--- config.mk ---
export PLATFORM = ihp-sg13g2
export DESIGN_NAME = ram8_bank
export DESIGN_NICKNAME = d
export VERILOG_FILES = /design/src/rtl/ram_pkg.sv /design/src/rtl/reg_load.sv /design/src/rtl/ram8_bank.sv
export SDC_FILE = /design/constraint.sdc
export NUM_CORES = 1
export LEC_CHECK = 0
export BUFFER_PORTS_ARGS = -buffer_cell sg13g2_buf_2
export CELL_PAD_IN_SITES_DETAIL_PLACEMENT = 1
export CELL_PAD_IN_SITES_GLOBAL_PLACEMENT = 2
export CORE_MARGIN = 18
export CORE_UTILIZATION = 38
export CTS_BUF_LIST = sg13g2_buf_8
export DETAILED_ROUTE_END_ITERATION = 6
export GPL_ROUTABILITY_DRIVEN = 0
export GPL_TIMING_DRIVEN = 0
export PLACE_DENSITY_LB_ADDON = 0.25
export SLEW_MARGIN = 10
export SYNTH_ARGS = -nofsm -noshare
export SYNTH_HDL_FRONTEND = slang
export SYNTH_SLANG_ARGS = --single-unit
--- constraint.sdc ---
create_clock -name clk -period 1.1 [get_ports clk]
set_input_delay 0.11 -clock clk [delete_from_list [all_inputs] [get_ports clk]]
set_output_delay 0.11 -clock clk [all_outputs]
set_load 0.1 [all_outputs]
--- src/rtl/ram_pkg.sv ---
// ============================================================================
// Module : ram_pkg
// Brief  : Shared sizing constants and FSM state encoding for ram8_bank.
// Rev    : 1.0
// ============================================================================
`default_nettype none

package ram_pkg;

    localparam int WIDTH  = 16;
    localparam int DEPTH  = 8;
    localparam int ADDR_W = 3;

    typedef enum logic [0:0] {
        IDLE  = 1'b0,
        CLEAR = 1'b1
    } state_t;

endpackage

`default_nettype wire

--- src/rtl/reg_load.sv ---
// ============================================================================
// Module : reg_load
// Brief  : WIDTH-bit storage register with load enable and async active-low reset.
// Rev    : 1.0
// ============================================================================
`default_nettype none

module reg_load
    import ram_pkg::*;
#(
    parameter int WIDTH = ram_pkg::WIDTH
) (
    input  logic             clk,
    input  logic             rst_n,
    input  logic             load,
    input  logic [WIDTH-1:0] d,
    output logic [WIDTH-1:0] q
);

    logic [WIDTH-1:0] r_q;

    always_ff @(posedge clk or negedge rst_n) begin
        if (!rst_n) begin
            r_q <= '0;
        end else if (load) begin
            r_q <= d;
        end
    end

    assign q = r_q;

endmodule

`default_nettype wire

--- src/rtl/ram8_bank.sv ---
// ============================================================================
// Module : ram8_bank
// Brief  : Small register-file bank with per-word writes and a sequenced clear.
// Rev    : 1.0
// ============================================================================
`default_nettype none

module ram8_bank
    import ram_pkg::*;
#(
    parameter int WIDTH = ram_pkg::WIDTH,
    parameter int DEPTH = ram_pkg::DEPTH
) (
    input  logic                        clk,
    input  logic                        rst_n,
    input  logic [WIDTH-1:0]            data_in,
    input  logic [$clog2(DEPTH)-1:0]    address,
    input  logic                        load,
    input  logic                        clear_req,
    output logic [DEPTH-1:0][WIDTH-1:0] regs_out,
    output logic                        busy,
    output logic                        clear_done,
    output logic                        load_dropped
);

    localparam int                 ADDR_W = $clog2(DEPTH);
    localparam logic [ADDR_W-1:0] c_LAST = ADDR_W'(DEPTH - 1);

    state_t            r_state;
    logic [ADDR_W-1:0] r_idx;
    logic              r_busy;
    logic              r_clear_done;
    logic              r_load_dropped;

    logic [DEPTH-1:0]  w_we;
    logic [WIDTH-1:0]  w_wdata;

    // The clear sequencer and the write port share each word's single load
    // enable; data is forced to zero while clearing.
    always_comb begin
        w_we    = '0;
        w_wdata = (r_state == CLEAR) ? '0 : data_in;
        for (int k = 0; k < DEPTH; k++) begin
            if (r_state == CLEAR) begin
                w_we[k] = (r_idx == ADDR_W'(k));
            end else begin
                w_we[k] = load && (address == ADDR_W'(k));
            end
        end
    end

    generate
        for (genvar g = 0; g < DEPTH; g++) begin : g_word
            reg_load #(
                .WIDTH (WIDTH)
            ) u_word (
                .clk   (clk),
                .rst_n (rst_n),
                .load  (w_we[g]),
                .d     (w_wdata),
                .q     (regs_out[g])
            );
        end
    endgenerate

    always_ff @(posedge clk or negedge rst_n) begin
        if (!rst_n) begin
            r_state        <= IDLE;
            r_idx          <= '0;
            r_busy         <= 1'b0;
            r_clear_done   <= 1'b0;
            r_load_dropped <= 1'b0;
        end else begin
            r_clear_done   <= 1'b0;
            r_load_dropped <= 1'b0;
            case (r_state)
                IDLE: begin
                    if (clear_req) begin
                        r_state <= CLEAR;
                        r_idx   <= '0;
                        r_busy  <= 1'b1;
                    end
                end
                CLEAR: begin
                    r_load_dropped <= load;
                    // clear_req is deliberately not looked at here: no restart, no extension.
                    if (r_idx == c_LAST) begin
                        r_state      <= IDLE;
                        r_idx        <= '0;
                        r_busy       <= 1'b0;
                        r_clear_done <= 1'b1;
                    end else begin
                        r_idx <= r_idx + 1'b1;
                    end
                end
            endcase
        end
    end

    assign busy         = r_busy;
    assign clear_done   = r_clear_done;
    assign load_dropped = r_load_dropped;

endmodule

`default_nettype wire
Word-level counts from Yosys, hierarchy flattened --
Cells that the tools add are included.
Cells by class: bitwise logic cells 1, add/subtract/negate cells 1, muxes and demuxes 21, eq/ne operators 16, reduce and logical (&&, ||, !) cells 11
Operators with widths (number):
- $eq 3x3->1 const B | 8
- $mux 16 | 1
- $mux 1 | 15
- $eq 3x2->1 const B | 4
- $logic_and 1x1->1 | 8
- $eq 3x1->1 const B | 2
- $logic_not 3->1 | 2
- $mux 3 | 2
- $pmux 3 s2 | 1
- $pmux 1 s2 | 2
- $add 3x1->3 const B | 1
- $ne 2x1->1 const B | 1
- $ne 2x2->1 const B | 1
- $reduce_and 2->1 | 1
- $not 1->1 | 1
Word-level totals: register bits after elaboration 135, output and inout port bits 131, bits of input ports 23, logic and storage cells 63

Longest topological paths before layout --
Gate-level depths: netlist of the first run.
depth after elaboration 3, gate-level depth with buffers 7, gate-level depth less buffers 3

Hierarchy --
Synthesis of the first run repeated with hierarchy kept, for this count alone.
Second synthesis, totals: cell total of the unflattened synthesis 344, area total of the unflattened synthesis 10358.4 um^2
By module, submodules not included:
- reg_load | times used 8, sequential area each 783.8 um^2, cells each 34, area each 1175.7 um^2
- ram8_bank | times used 1, sequential area each 342.9 um^2, cells each 72, area each 952.6 um^2

Worst setup path after synthesis of the first run --
No wires, ideal clock.
path kind register -> register, start register r_state, end register g_word[6].u_word.r_q[10], data required time 0.982 ns, path slack 0.161 ns, library setup time 0.118 ns, cell stages (with the launch flop) 8, arrival time 0.820 ns, path buffers 4, period minus slack after synthesis 0.939 ns, cells stage by stage dfrbpq_1 buf_8 nor2b_2 buf_8 nand4_1 buf_4 buf_8 mux2_1
Between the ends: longest elaborated chain between the ends 1, elaborated cells between the ends (all ways) 2, those cells by class mux (2)
Ends and longest elaborated chain:
- from (decl) | RTL line ram8_bank.sv:29 | state_t r_state;
- from (signal assigned) | RTL line ram8_bank.sv:68 | r_state <= IDLE;
- from (signal assigned) | RTL line ram8_bank.sv:79 | r_state <= CLEAR;
- from (signal assigned) | RTL line ram8_bank.sv:88 | r_state <= IDLE;
- $mux 16 or $mux 1 (tied branches) | RTL line ram8_bank.sv:42, ram8_bank.sv:44
- to (signal assigned) | RTL line reg_load.sv:24 | r_q <= '0;
- to (signal assigned) | RTL line reg_load.sv:26 | r_q <= d;
- to (decl) | RTL line reg_load.sv:20 | logic [WIDTH-1:0] r_q;
Parallel ways exist; a longest one is shown, timed or not. A chain may end at the register's enable or synchronous reset.

Final worst setup path of the first run --
start register r_state, end register g_word[0].u_word.r_q[14]
Between the ends: longest elaborated chain between the ends 1, elaborated cells between the ends (all ways) 2, those cells by class mux (2)
Ends and longest elaborated chain (RTL line):
- $mux 16 or $mux 1 (tied branches) | ram8_bank.sv:42, ram8_bank.sv:44
- to (signal assigned) | reg_load.sv:24
- to (signal assigned) | reg_load.sv:26
- to (decl) | reg_load.sv:20
Parallel ways exist; a longest one is shown, timed or not.

==> results of run 1 <==
[path summary, 6_finish.rpt]
path	endpoint	depth (start not counted)	slack, ps	startpoint
worst max-delay path	g_word[0].u_word.q[14]	8	20	r_state
worst min-delay path	busy	3	30	clear_req
worst max register to register	g_word[0].u_word.q[14]	8	20	r_state
worst min register to register	busy	2	300	busy
max in group asynchronous	g_word[7].u_word.q[13]	5	130	rst_n
min in group asynchronous	g_word[7].u_word.q[15]	2	170	rst_n
[logic make-up after synthesis]
logic type	synth area share, %
flops	55.44
xor+xnor	0.2433
mux	19.47
simple gates	4.441
buf+inv	11.56
compound gates	8.852
[registers in the layout, summed over array words and instances, names as in the netlist]
register and cells:
busy 1, clear_done 1, g_word.u_word.q 128, load_dropped 1
r_idx 3, r_state 1
[final cells by class]
cell class,count,area (um2)
Timing Repair Buffer,233,2566
Sequential cell,135,6617
Multi-Input combinational cell,304,3972
Inverter,116,631.4
Clock inverter,7,38.10
Clock buffer,49,1156
Fill cell,1942,14670
Buffer,65,1067
[report_power, final]
part,switching [mW],internal [mW],total [mW]
clock,1.64,3.27,4.91
combinational,3.78,2.20,5.98
sequential,0.182,7.33,7.51
total,5.60,12.8,18.4
[layer usage]
layer   share of wire, %  wire length, um
Metal2                54            17270
Metal4               1.1              346
Metal3                44            14120
Metal5                 0                0
[metrics by stage]
stage | worst slack [ps] | power [mW] | hold slack [ps] | utilization [%] | instance area (um2)
6_report | 18.23 | 18.40 | 26.76 | 52.24 | 16050
5_1_grt | -29.59 | 19.10 | 9.315 | 52.24 | 16050
4_1_cts | 0.1210 | 17.95 | 6.590 | 49.97 | 15350
3_5_place_dp | -358.9 | 12.52 | 284.3 | 44.68 | 13720
3_3_place_gp | -967.0 | 12.11 | 275.2 | 43.36 | 13320
2_1_floorplan | 161.5 | 10.80 | 201.3 | - | 11930
[synth_stat cells]
library cell / number / area (um2)
nor2_1: 3 / 21.77
a21oi_1: 112 / 1016
a21o_1: 1 / 12.70
buf_2: 22 / 199.6
nand3_1: 7 / 63.50
xor2_1: 1 / 14.52
buf_8: 6 / 141.5
inv_1: 116 / 631.4
buf_1: 22 / 159.7
and2_1: 19 / 172.4
buf_4: 17 / 246.8
mux2_1: 128 / 2322
xnor2_1: 1 / 14.52
dfrbpq_1: 135 / 6613
nor2b_2: 2 / 25.40
nand2_1: 3 / 21.77
nor2_2: 1 / 10.89
nor2b_1: 20 / 181.4
nand4_1: 3 / 32.66
o21ai_1: 3 / 27.22
[worst reg2reg max path, stage by stage, from the launching register on]
cell and delay, ps:
dfrbpq_1 180, buf_8 90, nor2b_2 60, buf_8 90, nand3_1 140, buf_8 130, buf_16 80, buf_16 80
mux2_1 130
[repair_timing]
| item | in CTS | in global routing |
|---|---|---|
| endpoints found under the hold margin | 1 | 0 |
| setup buffers | 6 | 17 |
| gates resized for setup | 84 | 63 |
| hold buffers | 1 | 0 |
| setup endpoints to repair | 125 | 112 |
| gates cloned | 0 | 0 |
| pin swaps | 5 | 2 |
==> impl_metrics.py, run 1 <==
metrics = {
    "critical_path": {
        "worstPathRequired_ps": 1280,
        "cp-end-kind": "flip-flop",
        "cpPeakStageDelay_ps": 180,
        "crit_fanout": 8,
        "cp_cell_sequence": "buf_8, nor2b_2, buf_8, nand3_1, buf_8, buf_16, buf_16, mux2_1",
        "slowest_stage": "dfrbpq_1",
        "worstSetupPathType": "flip-flop to flip-flop",
        "critical_path_buf_inv_count": 5,
        "crit_family": "buffers and inverters",
        "critPathLaunchType": "flip-flop",
        "worstPathArrival_ps": 1270,
        "crit_path_frequent_cell": "buf_8",
    },
    "finish": {
        "finalNonFillerCells": 909,
        "antenna_cells": 0,
        "final_common_cell": "buf_2",
        "drive_gt1_share_pct": 34.54,
        "layout.nets": 927,
        "final_cell_mix": "buf_2 (196), dfrbpq_1 (133), mux2_1 (128)",
        "area_growth_pct": 34.51,
    },
    "detailed_routing": {
        "routed_wl_mm": 31.74,
        "wire_per_inst_um": 34.92,
        "drt-initial-drc-count": 219,
        "antenna_left": 0,
        "first_pass_iters": 4,
        "viasPerCell": 5.816,
        "drc": 0,
        "via_count": 5287,
    },
    "sta": {
        "hold_violations": 0,
        "fanout_violations": 1,
        "slew_headroom_pct": 88.03,
        "setup_viol": 0,
        "worstMarginPinSlew_ps": 300.1,
        "period_needed_ps": 1082,
        "final.setup.tns_ps": 0,
        "drv_slew": 0,
        "period_share_pct": 98.34,
        "clock_skew_ps": 7.653,
        "rsz0062_at_grt": "true",
        "max_freq_ghz": 0.9244,
    },
    "cts": {
        "insertion_delay_ps": 310,
        "htreeDepth": 5,
        "clk_pin_slew_ps": 30,
        "cts.sinks": 135,
        "cts_buffers": 49,
        "cts_buffer_depth": 3,
        "root_buffer": "buf_8",
        "tritoncts": "done",
    },
    "synth": {
        "mappedNetlistNets": 645,
        "synth.ff_latch_count": 135,
        "syn_area_um2": 11930,
        "synth_cell_types": 20,
        "yosys_warnings": 1,
        "syn_inst": 622,
        "avgSynthCellArea_um2": 19.18,
        "yosysSeqAreaShare_pct": 55.44,
    },
    "global_routing": {
        "grt_max_degree": 17,
        "grt_pass1_vias": 5837,
        "grt_pass1_wl_mm": 46.05,
        "busiest_layer": "Metal2",
        "gr-total-overflow": 0,
        "grt_util_metal2_pct": 23.42,
        "use_metal3_pct": 14.66,
        "use_metal4_pct": 0.06833,
        "grt_antenna_before_repair": 0,
        "grt.total_usage_pct": 9.300,
    },
    "placement": {
        "dp_hpwl_mm": 23.67,
        "portBuffers": 153,
        "dp_cells": 831,
    },
    "floorplanning": {
        "rows": 46,
        "initial_core_util_pct": 38.84,
        "die_x_um": 213.2,
        "core-area_um2": 30710,
        "io_pins": 154,
        "die_y_um": 213.2,
        "die_area_um2": 45450,
        "taps": 0,
    },
    "min_path": {
        "hold_class": "input pin to flip-flop",
    },
    "run": {
        "timing.max_cap.violations": 0,
    },
    "status": {
        "violations": "fanout limit",
        "outcome": "finished, violations left",
    },
    "power_and_ir_drop": {
        "irDropWorstVdd_uv": 14670,
        "p_leak_nw": 972.8,
        "power_per_cell_area_nw_per_um2": 1147,
    },
}
Note: power is estimated with default switching activity, not from simulation.
==> inputs of run 2 (changes only) <==
- CAP_MARGIN: not set -> 40
- CORE_ASPECT_RATIO: not set -> 1.2
==> run 2 against run 1 <==
Against the previous run:
- die area increased by 0.12%
- register-to-register slack about the same
- non-clock buffer count unchanged
- clock power about the same
- utilization decreased by 1.3 points
- maximum frequency decreased by 1.3%
- clock skew decreased by 3.4 ps
- the flow still finishes with violations (fanout limit)
- worst setup slack got worse by 14 ps
- sequential cell count unchanged
- sequential power about the same
- hold slack improved by 180 ps
==> impl_metrics.py, run 2 (synthesized netlist as in run 1, its figures left out) <==
metrics = {
    "status": {
        "outcome": "finished, violations left",
        "violations": "fanout limit",
    },
    "run": {
        "timing.max_cap.violations": 0,
    },
    "placement": {
        "portBuffers": 153,
        "dp_hpwl_mm": 24.12,
    },
    "detailed_routing": {
        "drc": 0,
        "first_pass_iters": 4,
        "routed_wl_mm": 32.23,
        "antenna_left": 0,
        "via_count": 5212,
        "drt-initial-drc-count": 290,
        "wire_per_inst_um": 35.45,
        "viasPerCell": 5.734,
    },
    "power_and_ir_drop": {
        "p_leak_nw": 1003,
        "combPwrFrac_pct": 32.4,
        "switchingPower_mw": 5.640,
        "total_power_mw": 18.36,
        "seq_power_share_pct": 40.8,
        "swShare_pct": 30.71,
        "clkPwrFrac_pct": 26.8,
        "p_int_mw": 12.72,
        "irDropWorstVdd_uv": 18000,
        "power_per_cell_area_nw_per_um2": 1160,
    },
    "global_routing": {
        "gr-total-overflow": 0,
        "grt_max_degree": 17,
        "grt.total_usage_pct": 9.614,
        "grt_antenna_before_repair": 0,
        "grt_pass1_wl_mm": 47.31,
        "grt_pass1_vias": 5846,
    },
    "sta": {
        "max_freq_ghz": 0.9126,
        "worstMarginPinSlew_ps": 278.7,
        "clock_skew_ps": 4.255,
        "hold_violations": 0,
        "period_needed_ps": 1096,
        "slew_headroom_pct": 88.89,
        "fanout_violations": 1,
        "setup_viol": 0,
        "rsz0062_at_grt": "true",
        "period_share_pct": 99.61,
        "drv_slew": 0,
    },
    "floorplanning": {
        "io_pins": 154,
        "rows": 51,
        "initial_core_util_pct": 38.37,
        "die_area_um2": 45500,
        "die_x_um": 197.7,
        "core-area_um2": 31090,
        "die_y_um": 230.1,
        "taps": 0,
    },
    "cts": {
        "cts_buffers": 49,
        "clk_pin_slew_ps": 20,
        "insertion_delay_ps": 300,
        "cts_buffer_depth": 3,
        "cts.sinks": 135,
        "htreeDepth": 5,
        "root_buffer": "buf_8",
        "tritoncts": "done",
    },
    "finish": {
        "utilization_pct": 50.93,
        "drive_gt1_share_pct": 33.88,
        "area_growth_pct": 32.75,
        "final_common_cell": "buf_2",
        "antenna_cells": 0,
        "final_cell_mix": "buf_2 (190), dfrbpq_1 (134), mux2_1 (128)",
        "largest_register_ffs": 128,
        "layout.nets": 927,
        "nFillCells": 2015,
    },
    "min_path": {
        "hold_class": "input pin to async pin",
    },
    "critical_path": {
        "worstSetupPathType": "flip-flop to flip-flop",
        "cp-end-kind": "flip-flop",
        "worstPathArrival_ps": 1270,
        "reg2reg_slack_ps": 4,
        "worstPathRequired_ps": 1280,
        "crit_fanout": 8,
        "critPathLaunchType": "flip-flop",
    },
}
[run 2: changes by cell type in the layout (fill, tap and decap cells not counted)]
cell | previous run | this run
a21oi_1 | 106 | 109
buf_1 | 44 | 45
buf_16 | 13 | 5
dfrbpq_2 | 2 | 1
dlygate4sd3_1 | 1 | 2
dfrbpq_1 | 133 | 134
buf_2 | 196 | 190
buf_8 | 81 | 84
buf_4 | 12 | 21
a21oi_2 | 6 | 3
[run 2: power by group through the flow]
stage | clock, mW | combinational, mW | sequential, mW
after floorplan | 0 | 1.96 | 8.84
after global placement | 0 | 4.58 | 7.55
after detailed placement | 0 | 5.02 | 7.53
after CTS | 4.95 | 5.60 | 7.49
after global routing | 5.20 | 6.31 | 7.53
final | 4.93 | 5.94 | 7.49
[run 2: worst paths after layout]
path / startpoint / end / cells after the start
worst max-delay path: r_state / g_word[1].u_word.q[7] / 8
worst min-delay path: rst_n / g_word[6].u_word.q[9] / 2
worst max register to register: r_state / g_word[1].u_word.q[7] / 8
worst min register to register: busy / busy / 2
max in group asynchronous: rst_n / g_word[1].u_word.q[10] / 5
min in group clk: data_in[9] / g_word[7].u_word.q[9] / 4
[run 2: repair_timing]
item / 4_1_cts / 5_1_grt
endpoints found under the setup margin: 116 / 109
pin swaps: 5 / 3
hold buffers: 2 / 0
endpoints found under the hold margin: 2 / 0
gates resized for setup: 81 / 49
setup buffers: 9 / 10
[run 2: critical path, cell delays in order (launching register included)]
cell	delay, ps
dfrbpq_1	180
buf_8	80
nor2b_2	60
buf_8	90
nand3_1	150
buf_4	130
buf_8	80
buf_16	80
mux2_1	130
[run 2: through the flow]
stage | cells | hold slack [ps] | area (um2) | setup WS [ps] | setup TNS, ps
detailed placement | 833 | 286.7 | 13740 | -362.9 | -22290
global route | 909 | 181.5 | 15840 | -24.12 | -221.2
global placement | 775 | 285.1 | 13320 | -929.5 | -120480
finish | 909 | 206.3 | 15840 | 4.248 | 0
CTS | 899 | 195.6 | 15370 | 0.1092 | 0
floorplan | 622 | 201.3 | 11930 | 161.5 | 0
[run 2: area by class of cell]
type | count | area [um2] | area share (%)
Clock buffer | 49 | 1156 | 7.298
Sequential cell | 135 | 6615 | 41.77
Inverter | 116 | 631.4 | 3.987
Timing Repair Buffer | 232 | 2448 | 15.46
Multi-Input combinational cell | 304 | 3955 | 24.98
Clock inverter | 7 | 38.10 | 0.2406
Buffer | 66 | 992.5 | 6.267
[run 2: metal layers]
layer	track usage, %	routed length (um)	vias up
Metal5	0	0	-
Metal4	0	341	0
Metal3	14.73	14190	33
Metal2	24.94	17690	2504
Metal1	-	-	2675
